===== config.mk =====
export PLATFORM = ihp-sg13g2
export DESIGN_NAME = compare_fault_qualifier
export DESIGN_NICKNAME = d
export VERILOG_FILES = /design/src/rtl/compare_fault_qualifier.sv
export SDC_FILE = /design/constraint.sdc
export NUM_CORES = 1
export LEC_CHECK = 0
export BUFFER_PORTS_ARGS = -buffer_cell sg13g2_buf_4
export CELL_PAD_IN_SITES_DETAIL_PLACEMENT = 0
export CELL_PAD_IN_SITES_GLOBAL_PLACEMENT = 2
export CORE_ASPECT_RATIO = 1.75
export CORE_MARGIN = 20
export CORE_UTILIZATION = 38
export DETAILED_ROUTE_END_ITERATION = 10
export GPL_TIMING_DRIVEN = 1
export PLACE_DENSITY = 0.88
export RECOVER_POWER = 25
export SLEW_MARGIN = 20
export SYNTH_ARGS = -nofsm -noshare
export SYNTH_HDL_FRONTEND = slang
export SYNTH_SLANG_ARGS = --single-unit
export TNS_END_PERCENT = 100

===== constraint.sdc =====
create_clock -name clk_i -period 1.1 [get_ports clk_i]
set_clock_uncertainty 0.2 [all_clocks]
set_input_delay 0.165 -clock clk_i [delete_from_list [all_inputs] [get_ports clk_i]]
set_output_delay 0.165 -clock clk_i [all_outputs]
set_load 0.02 [all_outputs]

===== src/rtl/compare_fault_qualifier.sv =====
// compare_fault_qualifier
//   Debounces the over-high / under-low bits coming from CH compare_LH
//   instances, latches sticky fault flags, and drives one protection trip
//   output. Clearing takes an explicit ack_i and finishes only once every
//   monitored input is clean.
//
// Optional feature macro: COMPARE_FAULT_LOG_EN (adds first_o and trip_count_o)
//
// Ports
//   clk_i         system clock
//   rst_i         synchronous reset, active-high
//   compare_i     bit 2k = ch k above H, bit 2k+1 = ch k below L
//   mask_i        1 = bit monitored, 0 = ignored (its counter is held at 0)
//   ack_i         clear request, single-cycle pulse
//   fault_o       registered trip output (1 in TRIPPED and REARM)
//   flags_o       sticky qualified-fault flags
//   state_o       0=ARMED, 1=TRIPPED, 2=REARM
//   first_o       qualified vector captured at the last trip   (log build)
//   trip_count_o  saturating trip counter                      (log build)
module compare_fault_qualifier #(
  parameter int unsigned CH       = 4,
  parameter int unsigned DEBOUNCE = 8
) (
  input  logic            clk_i,
  input  logic            rst_i,
  input  logic [2*CH-1:0] compare_i,
  input  logic [2*CH-1:0] mask_i,
  input  logic            ack_i,
  output logic            fault_o,
  output logic [2*CH-1:0] flags_o,
  output logic [1:0]      state_o
`ifdef COMPARE_FAULT_LOG_EN
  ,
  output logic [2*CH-1:0] first_o,
  output logic [15:0]     trip_count_o
`endif
);

  localparam int unsigned NB = 2 * CH;
  localparam int unsigned CW = $clog2(DEBOUNCE + 1);
  localparam logic [CW-1:0] CNT_MAX = CW'(DEBOUNCE - 1);

  typedef enum logic [1:0] {
    ARMED   = 2'd0,
    TRIPPED = 2'd1,
    REARM   = 2'd2
  } state_t;

  state_t          r_state;
  state_t          w_state_nxt;
  logic            r_fault;
  logic [NB-1:0]   r_flags;
  logic [NB-1:0]   w_flags_nxt;
  logic [NB-1:0]   w_act;
  logic [NB-1:0]   w_qual;
  logic [CW-1:0]   r_cnt [NB];

  // A bit qualifies on the edge where it is active with a saturated counter,
  // i.e. its DEBOUNCE-th consecutive active edge.
  always_comb begin
    w_act = compare_i & mask_i;
    for (int k = 0; k < int'(NB); k++) begin
      w_qual[k] = w_act[k] && (r_cnt[k] == CNT_MAX);
    end
  end

  // Per-bit debounce counters, saturating at DEBOUNCE-1; run in every state.
  always_ff @(posedge clk_i) begin
    for (int k = 0; k < int'(NB); k++) begin
      if (rst_i || !w_act[k]) begin
        r_cnt[k] <= '0;
      end else if (r_cnt[k] != CNT_MAX) begin
        r_cnt[k] <= r_cnt[k] + CW'(1);
      end
    end
  end

  // Next-state and flag update.
  always_comb begin
    w_state_nxt = r_state;
    w_flags_nxt = r_flags | w_qual;
    case (r_state)
      ARMED: begin
        if (|w_qual) w_state_nxt = TRIPPED;
      end
      TRIPPED: begin
        if (ack_i) begin
          // Old flags are dropped; anything qualifying right now is kept.
          w_flags_nxt = w_qual;
          w_state_nxt = (|w_qual) ? TRIPPED : REARM;
        end
      end
      REARM: begin
        if (|w_qual)     w_state_nxt = TRIPPED;
        else if (|w_act) w_state_nxt = REARM;
        else             w_state_nxt = ARMED;
      end
      default: w_state_nxt = ARMED;
    endcase
  end

  // State and output registers; fault follows the next state.
  always_ff @(posedge clk_i) begin
    if (rst_i) begin
      r_state <= ARMED;
      r_flags <= '0;
      r_fault <= 1'b0;
    end else begin
      r_state <= w_state_nxt;
      r_flags <= w_flags_nxt;
      r_fault <= (w_state_nxt != ARMED);
    end
  end

  assign fault_o = r_fault;
  assign flags_o = r_flags;
  assign state_o = r_state;

`ifdef COMPARE_FAULT_LOG_EN
  logic [NB-1:0] r_first;
  logic [15:0]   r_trip_count;
  logic          w_trip_entry;

  // Only entries from ARMED/REARM count; an ack that stays TRIPPED does not.
  assign w_trip_entry = (r_state != TRIPPED) && (w_state_nxt == TRIPPED);

  always_ff @(posedge clk_i) begin
    if (rst_i) begin
      r_first      <= '0;
      r_trip_count <= '0;
    end else if (w_trip_entry) begin
      r_first <= w_qual;
      if (r_trip_count != 16'hFFFF) r_trip_count <= r_trip_count + 16'd1;
    end
  end

  assign first_o      = r_first;
  assign trip_count_o = r_trip_count;
`endif

endmodule


==> results of run 1 <==
-- kinds of logic after synthesis --
logic type | Yosys count
AO/OA/AOI/OAI | 44
buffers and inverters | 4
flip-flops | 43
other | 1
AND/OR/NAND/NOR | 103
-- flip-flops by register name, indices dropped and copies added (netlist names) --
signal and flops:
flags_o 8, r_cnt 32, fault_o 1, state_o 2
-- worst reg2reg max path, stage delays in order, from the launching register on --
cell and delay (ps):
dfrbpq_1 190, and4_1 170, a22oi_1 110, and4_1 120, a221oi_1 130
-- placed cells by master, fill, tap and decap left out, drive strengths merged, types with 10 or more instances in the layout --
cell type     n
nor2         24
buf          77
and4         11
dfrbpq       43
dlygate4sd3  18
a22oi        16
and2         12
tiehi        43
nor2b        15
nand2        10
nand3b       11
a21oi        18
-- per-layer routing --
metal   track usage  up-vias  routed length, um
Metal5            0        -                  0
Metal4            0        0                150
Metal2        0.153      734               4100
Metal3       0.0666       25               2520
Metal1            -      980                  -
-- worst paths after layout --
kind              depth (start not counted)   startpoint  slack (ps)           to
hold reg to reg                           1  r_cnt[1][3]          90  r_cnt[1][3]
hold / removal                            3        rst_i           6  r_cnt[1][2]
setup / recovery                          4  r_cnt[1][4]          20   state_o[0]
setup reg to reg                          4  r_cnt[1][4]          20   state_o[0]
-- power groups by stage --
stage               Sequential [mW]  Combinational [mW]  Clock [mW]
floorplan                      2.16              0.0441           0
global placement               2.16               0.114           0
detailed placement             2.16               0.114           0
CTS                            2.13               0.150       0.691
global route                   2.13               0.174       0.759
finish                         2.13               0.158       0.666
-- metrics by stage --
| stage | setup WS, ps | power, mW | std cells | setup TNS [ps] | utilization |
|---|---|---|---|---|---|
| after floorplan | 84.7 | 2.20 | 237 | 0 | - |
| after global placement | 0.155 | 2.27 | 295 | 0 | 0.499 |
| after detailed placement | -27.5 | 2.27 | 295 | -39.6 | 0.499 |
| after CTS | 0.563 | 2.97 | 327 | 0 | 0.548 |
| after global routing | -40.4 | 3.06 | 335 | -75.4 | 0.553 |
| final | 19.7 | 2.96 | 335 | 0 | 0.553 |
-- final cells by class --
class / instances / area, um2 / area share
clock buffer: 9 / 131 / 0.0260
clock inverter: 5 / 27.2 / 0.00541
inverter: 1 / 5.44 / 0.00108
multi-input combinational: 147 / 1440 / 0.286
sequential: 43 / 2120 / 0.420
tie: 43 / 312 / 0.0620
timing repair buffer: 87 / 1000 / 0.199
-- repair_timing --
item / CTS / global route
hold buffers: 17 / 2
hold endpoints to repair: 24 / 3
pin swaps: 0 / 8
gates resized for setup: 0 / 7
setup buffers: 1 / 6
setup endpoints to repair: 2 / 6
==> out/qor.yml, run 1 <==
worstSetupEndpointType: "flop"
die_w_um: 113
ys_ff_latch: 43
area_growth_pct: 40.5
wl_per_cell_um: 20.2
cpMostUsedCell: "and4_1"
synth_cell_type_count: 20
synth_area_leader_cell: "dfrbpq_1"
worst-setup-path-type: "reg2reg"
finalSetupViolations: 0
period_share: 0.982
initial_utilization: 0.394
rsz0062_at_grt: "yes"
drive_gt1_frac: 0.149
ys_warn_count: 1
place_area_um2: 4540
drt_drc_violations_left: 0
clkPwrFrac: 0.225
synth_top_area_frac: 0.588
grt_pass1_wl_mm: 10.7
drv_fanout: 0
postSynthAreaPerCell_um2: 18.4
gp_congestion: 0.490
coreArea_um2: 9100
yosys-top-cells-count: "dfrbpq_1 (43), nor2_1 (24), a21oi_1 (18)"
cts_root_buffer: "buf_4"
cts_buffers: 9
taps: 0
cap_violations: 0
grt_max_degree: 9
cp_max_fo: 2
clk_pin_slew_ps: 40
synth_comb_area_leader: "simple AND/OR/NAND/NOR gates"
synth-compound-area-share: 0.122
slowest_delay_ps: 190
startpoint_type: "flop"
critPathTopFamily: "simple AND/OR/NAND/NOR gates"
fin_hold_ws_ps: 6.48
die_y_um: 168
synthTopCellsByArea: "dfrbpq_1 (59%), nor2_1 (4.9%), a22oi_1 (4.8%), a21oi_1 (4.6%), and4_1 (4.5%)"
fillers: 545
path_cells: "and4_1 > a22oi_1 > and4_1 > a221oi_1"
hold_class: "in2reg"
finalCriticalPeriod_ps: 1080
io_pins: 30
critPathSlowestCell: "dfrbpq_1"
internal-power_mw: 2.53
maxSlewHeadroom: 0.932
synthCells: 195
nNetsFinal: 351
clk_latency_ps: 230
cts_tree: "done"
numPortBuffers: 29
htreeDepth: 3
tightest_slew_ps: 171
grt_usage: 0.0525
yosysMostFrequentCell: "dfrbpq_1"
yosys.area_share.xor_xnor: 0
routed_via_density: 5.19
switching_share: 0.143
dieArea_um2: 19100
fp-row-count: 33
clock-sinks: 43
outcome: "completed"
p_sw_uw: 423
comb_power_share: 0.053
maxSlewViolCount: 0
cts.path.max_buffers: 2
synthSimpleGateAreaFrac: 0.280
grt-ovfl-total: 0
drt_iter0_markers: 121
fmax_mhz: 926
seqPwrFrac: 0.721
wirelength_mm: 6.76
antenna_cells: 0
powerDensity_nw_per_um2: 587
ant_nets: 0
worstPathArrival_ps: 960
synth_seq_area_share: 0.588
num_vias: 1739
drtPass1Iterations: 5
peakVddDrop_uv: 6040
critPathBufInv: 0
synth_ff_type: "dfrbpq_1"
hpwl_mm: 5.05
cellLeakagePower_nw: 273
muxShareOfSynthArea: 0
stdcell_area_um2: 5030
hold_violations: 0
grt_pass1_vias: 1774
netlist_area_um2: 3580
cp.required_ps: 980
antenna_found_initial: 0
No activity file was read; power rests on OpenSTA's default activity.
==> inputs of run 2 (changes only) <==
--- a/config.mk
+++ b/config.mk
@@ -9,7 +9,7 @@
 export CELL_PAD_IN_SITES_DETAIL_PLACEMENT = 0
 export CELL_PAD_IN_SITES_GLOBAL_PLACEMENT = 2
 export CORE_ASPECT_RATIO = 1.75
-export CORE_MARGIN = 20
+export CORE_MARGIN = 24
 export CORE_UTILIZATION = 38
 export DETAILED_ROUTE_END_ITERATION = 10
 export GPL_TIMING_DRIVEN = 1
==> run 2 against run 1 <==
Against the previous run: die area up 12%; clock power is 1% higher; via count up 4.1%.
==> out/qor.yml, run 2 (synthesis gave the netlist of run 1 again) <==
grt.busiest_layer: "Metal2"  # unchanged
cts_root_buffer: "buf_4"  # unchanged
cellLeakagePower_nw: 276  # was 273 nW
layout_common_cells: "buf_1 (48), tiehi (43), dfrbpq_1 (41), buf_4 (34), nor2_1 (24)"  # was tiehi (43), buf_1 (39), dfrbpq_1 (38), buf_4 (36), nor2_1 (24)
cp.required_ps: 980  # about the same
wirelength_mm: 6.99  # was 6.76 mm
worst-setup-path-type: "reg2reg"  # unchanged
die_y_um: 176  # was 168 um
grt.metal2_usage: 0.129  # was 0.153
largest_reg_flops: 32  # unchanged
worstHoldStart: "mask_i[1]"  # was rst_i
gp_congestion: 0.473  # was 0.490
grt_use_metal3: 0.0682  # was 0.0666
grt_max_degree: 9  # unchanged
fillers: 532  # was 545
powerDensity_nw_per_um2: 589  # was 587 nW/um2
register_area_um2: 2110  # was 2120 um2
hold_violations: 0  # unchanged
clock-sinks: 43  # unchanged
routed_via_density: 5.32  # was 5.19
cp_max_fo: 2  # unchanged
antenna_cells: 0  # unchanged
cts.path.max_buffers: 2  # unchanged
antenna_found_initial: 0  # unchanged
peakVddDrop_uv: 2950  # was 6040 uV
cts_tree: "done"  # unchanged
grtUsagemetal4: 0  # unchanged
rsz0062_at_grt: "yes"  # unchanged
outcome: "completed"  # unchanged
power_mw: 2.96  # about the same
ant_nets: 0  # unchanged
startpoint: "r_cnt[1][4]"  # unchanged
hpwl_mm: 5.26  # was 5.05 mm
coreArea_um2: 9100  # unchanged
maxSlewViolCount: 0  # unchanged
grt_usage: 0.0477  # was 0.0525
setup-tns-final_ps: 0  # unchanged
drt_drc_violations_left: 0  # unchanged
wl_per_cell_um: 20.5  # was 20.2 um
dieArea_um2: 21400  # was 19100 um2
fmax_mhz: 919  # was 926 MHz
num_vias: 1810  # was 1739
drtPass1Iterations: 4  # was 5
htreeDepth: 3  # unchanged
grt_pass1_vias: 1772  # was 1774
drive_gt1_frac: 0.138  # was 0.149
fin_util: 0.551  # was 0.553
taps: 0  # unchanged
numPortBuffers: 29  # unchanged
multi_input_area_um2: 1440  # unchanged
nNetsFinal: 356  # was 351
io_pins: 30  # unchanged
drv_fanout: 0  # unchanged
top_register: "r_cnt"  # unchanged
worstSetupEndpointType: "flop"  # unchanged
grt-ovfl-total: 0  # unchanged
worstReg2RegStart: "r_cnt[1][4]"  # unchanged
hold_class: "in2reg"  # unchanged
clk_latency_ps: 230  # about the same
cap_violations: 0  # unchanged
initial_utilization: 0.394  # unchanged
final_common_cell: "buf_1"  # was tiehi
finalCriticalPeriod_ps: 1090  # was 1080 ps
startpoint_type: "flop"  # unchanged
worstPathArrival_ps: 970  # was 960 ps
cts_buffers: 9  # unchanged
finalSetupViolations: 0  # unchanged
tightest_slew_ps: 176  # was 171 ps
clk_pin_slew_ps: 50  # was 40 ps
die_w_um: 121  # was 113 um
area_growth_pct: 40.1  # was 40.5%
drt_iter0_markers: 78  # was 121
fp-row-count: 33  # unchanged
grt_pass1_wl_mm: 10.9  # was 10.7 mm
maxSlewHeadroom: 0.930  # was 0.932
period_share: 0.989  # was 0.982
[run 2: cell types whose count changed in the layout (fill, tap and decap cells not counted)]
cell           change
buf_1              +9
dfrbpq_1           +3
dfrbpq_2           -3
dlygate4sd3_1      -3
buf_2              +2
buf_4              -2
dlygate4sd2_1      -1
[run 2: path summary, 6_finish.rpt]
path | endpoint | slack [ps] | depth (start not counted)
min reg2reg | r_cnt[0][12] | 80 | 1
min | r_cnt[0][4] | 10 | 4
max | fault_o | 10 | 4
max reg2reg | fault_o | 10 | 4
[run 2: metrics by stage]
stage                     cells  setup WS [ps]  cell area (um2)  hold WS [ps]
final                       340           12.1             5020          14.8
after global routing        340          -41.1             5020          5.58
after CTS                   330           4.44             4980          7.96
after detailed placement    301          -31.4             4580          81.1
after global placement      301          -6.13             4580          78.3
after floorplan             237           84.7             3890          65.3
[run 2: per-layer routing]
layer | wire (um) | part of all wire
Metal4 | 89 | 0.013
Metal5 | 0 | 0
Metal2 | 4030 | 0.58
Metal3 | 2870 | 0.41
[run 2: power by group]
| group | switching (mW) | internal (mW) | total, mW |
|---|---|---|---|
| sequential | 0.00391 | 2.13 | 2.13 |
| combinational | 0.0675 | 0.0834 | 0.151 |
| clock | 0.360 | 0.314 | 0.675 |
[run 2: area by class of cell]
cell class,instances,area share
clock buffer,9,0.0260
timing repair buffer,92,0.198
multi-input combinational,147,0.287
inverter,1,0.00108
clock inverter,5,0.00542
sequential,43,0.420
tie,43,0.0622
[run 2: critical path, cell delays in order (launching register included)]
cell and delay [ps]:
dfrbpq_1 180, and4_1 160, a22oi_1 120, and4_1 130
a221oi_1 150
[run 2: repair_timing]
item,4_1_cts,5_1_grt
setup endpoints to repair,1,5
setup buffers,0,10
endpoints found under the hold margin,25,0
pin swaps,1,9
hold buffers,15,0
gates resized for setup,0,4
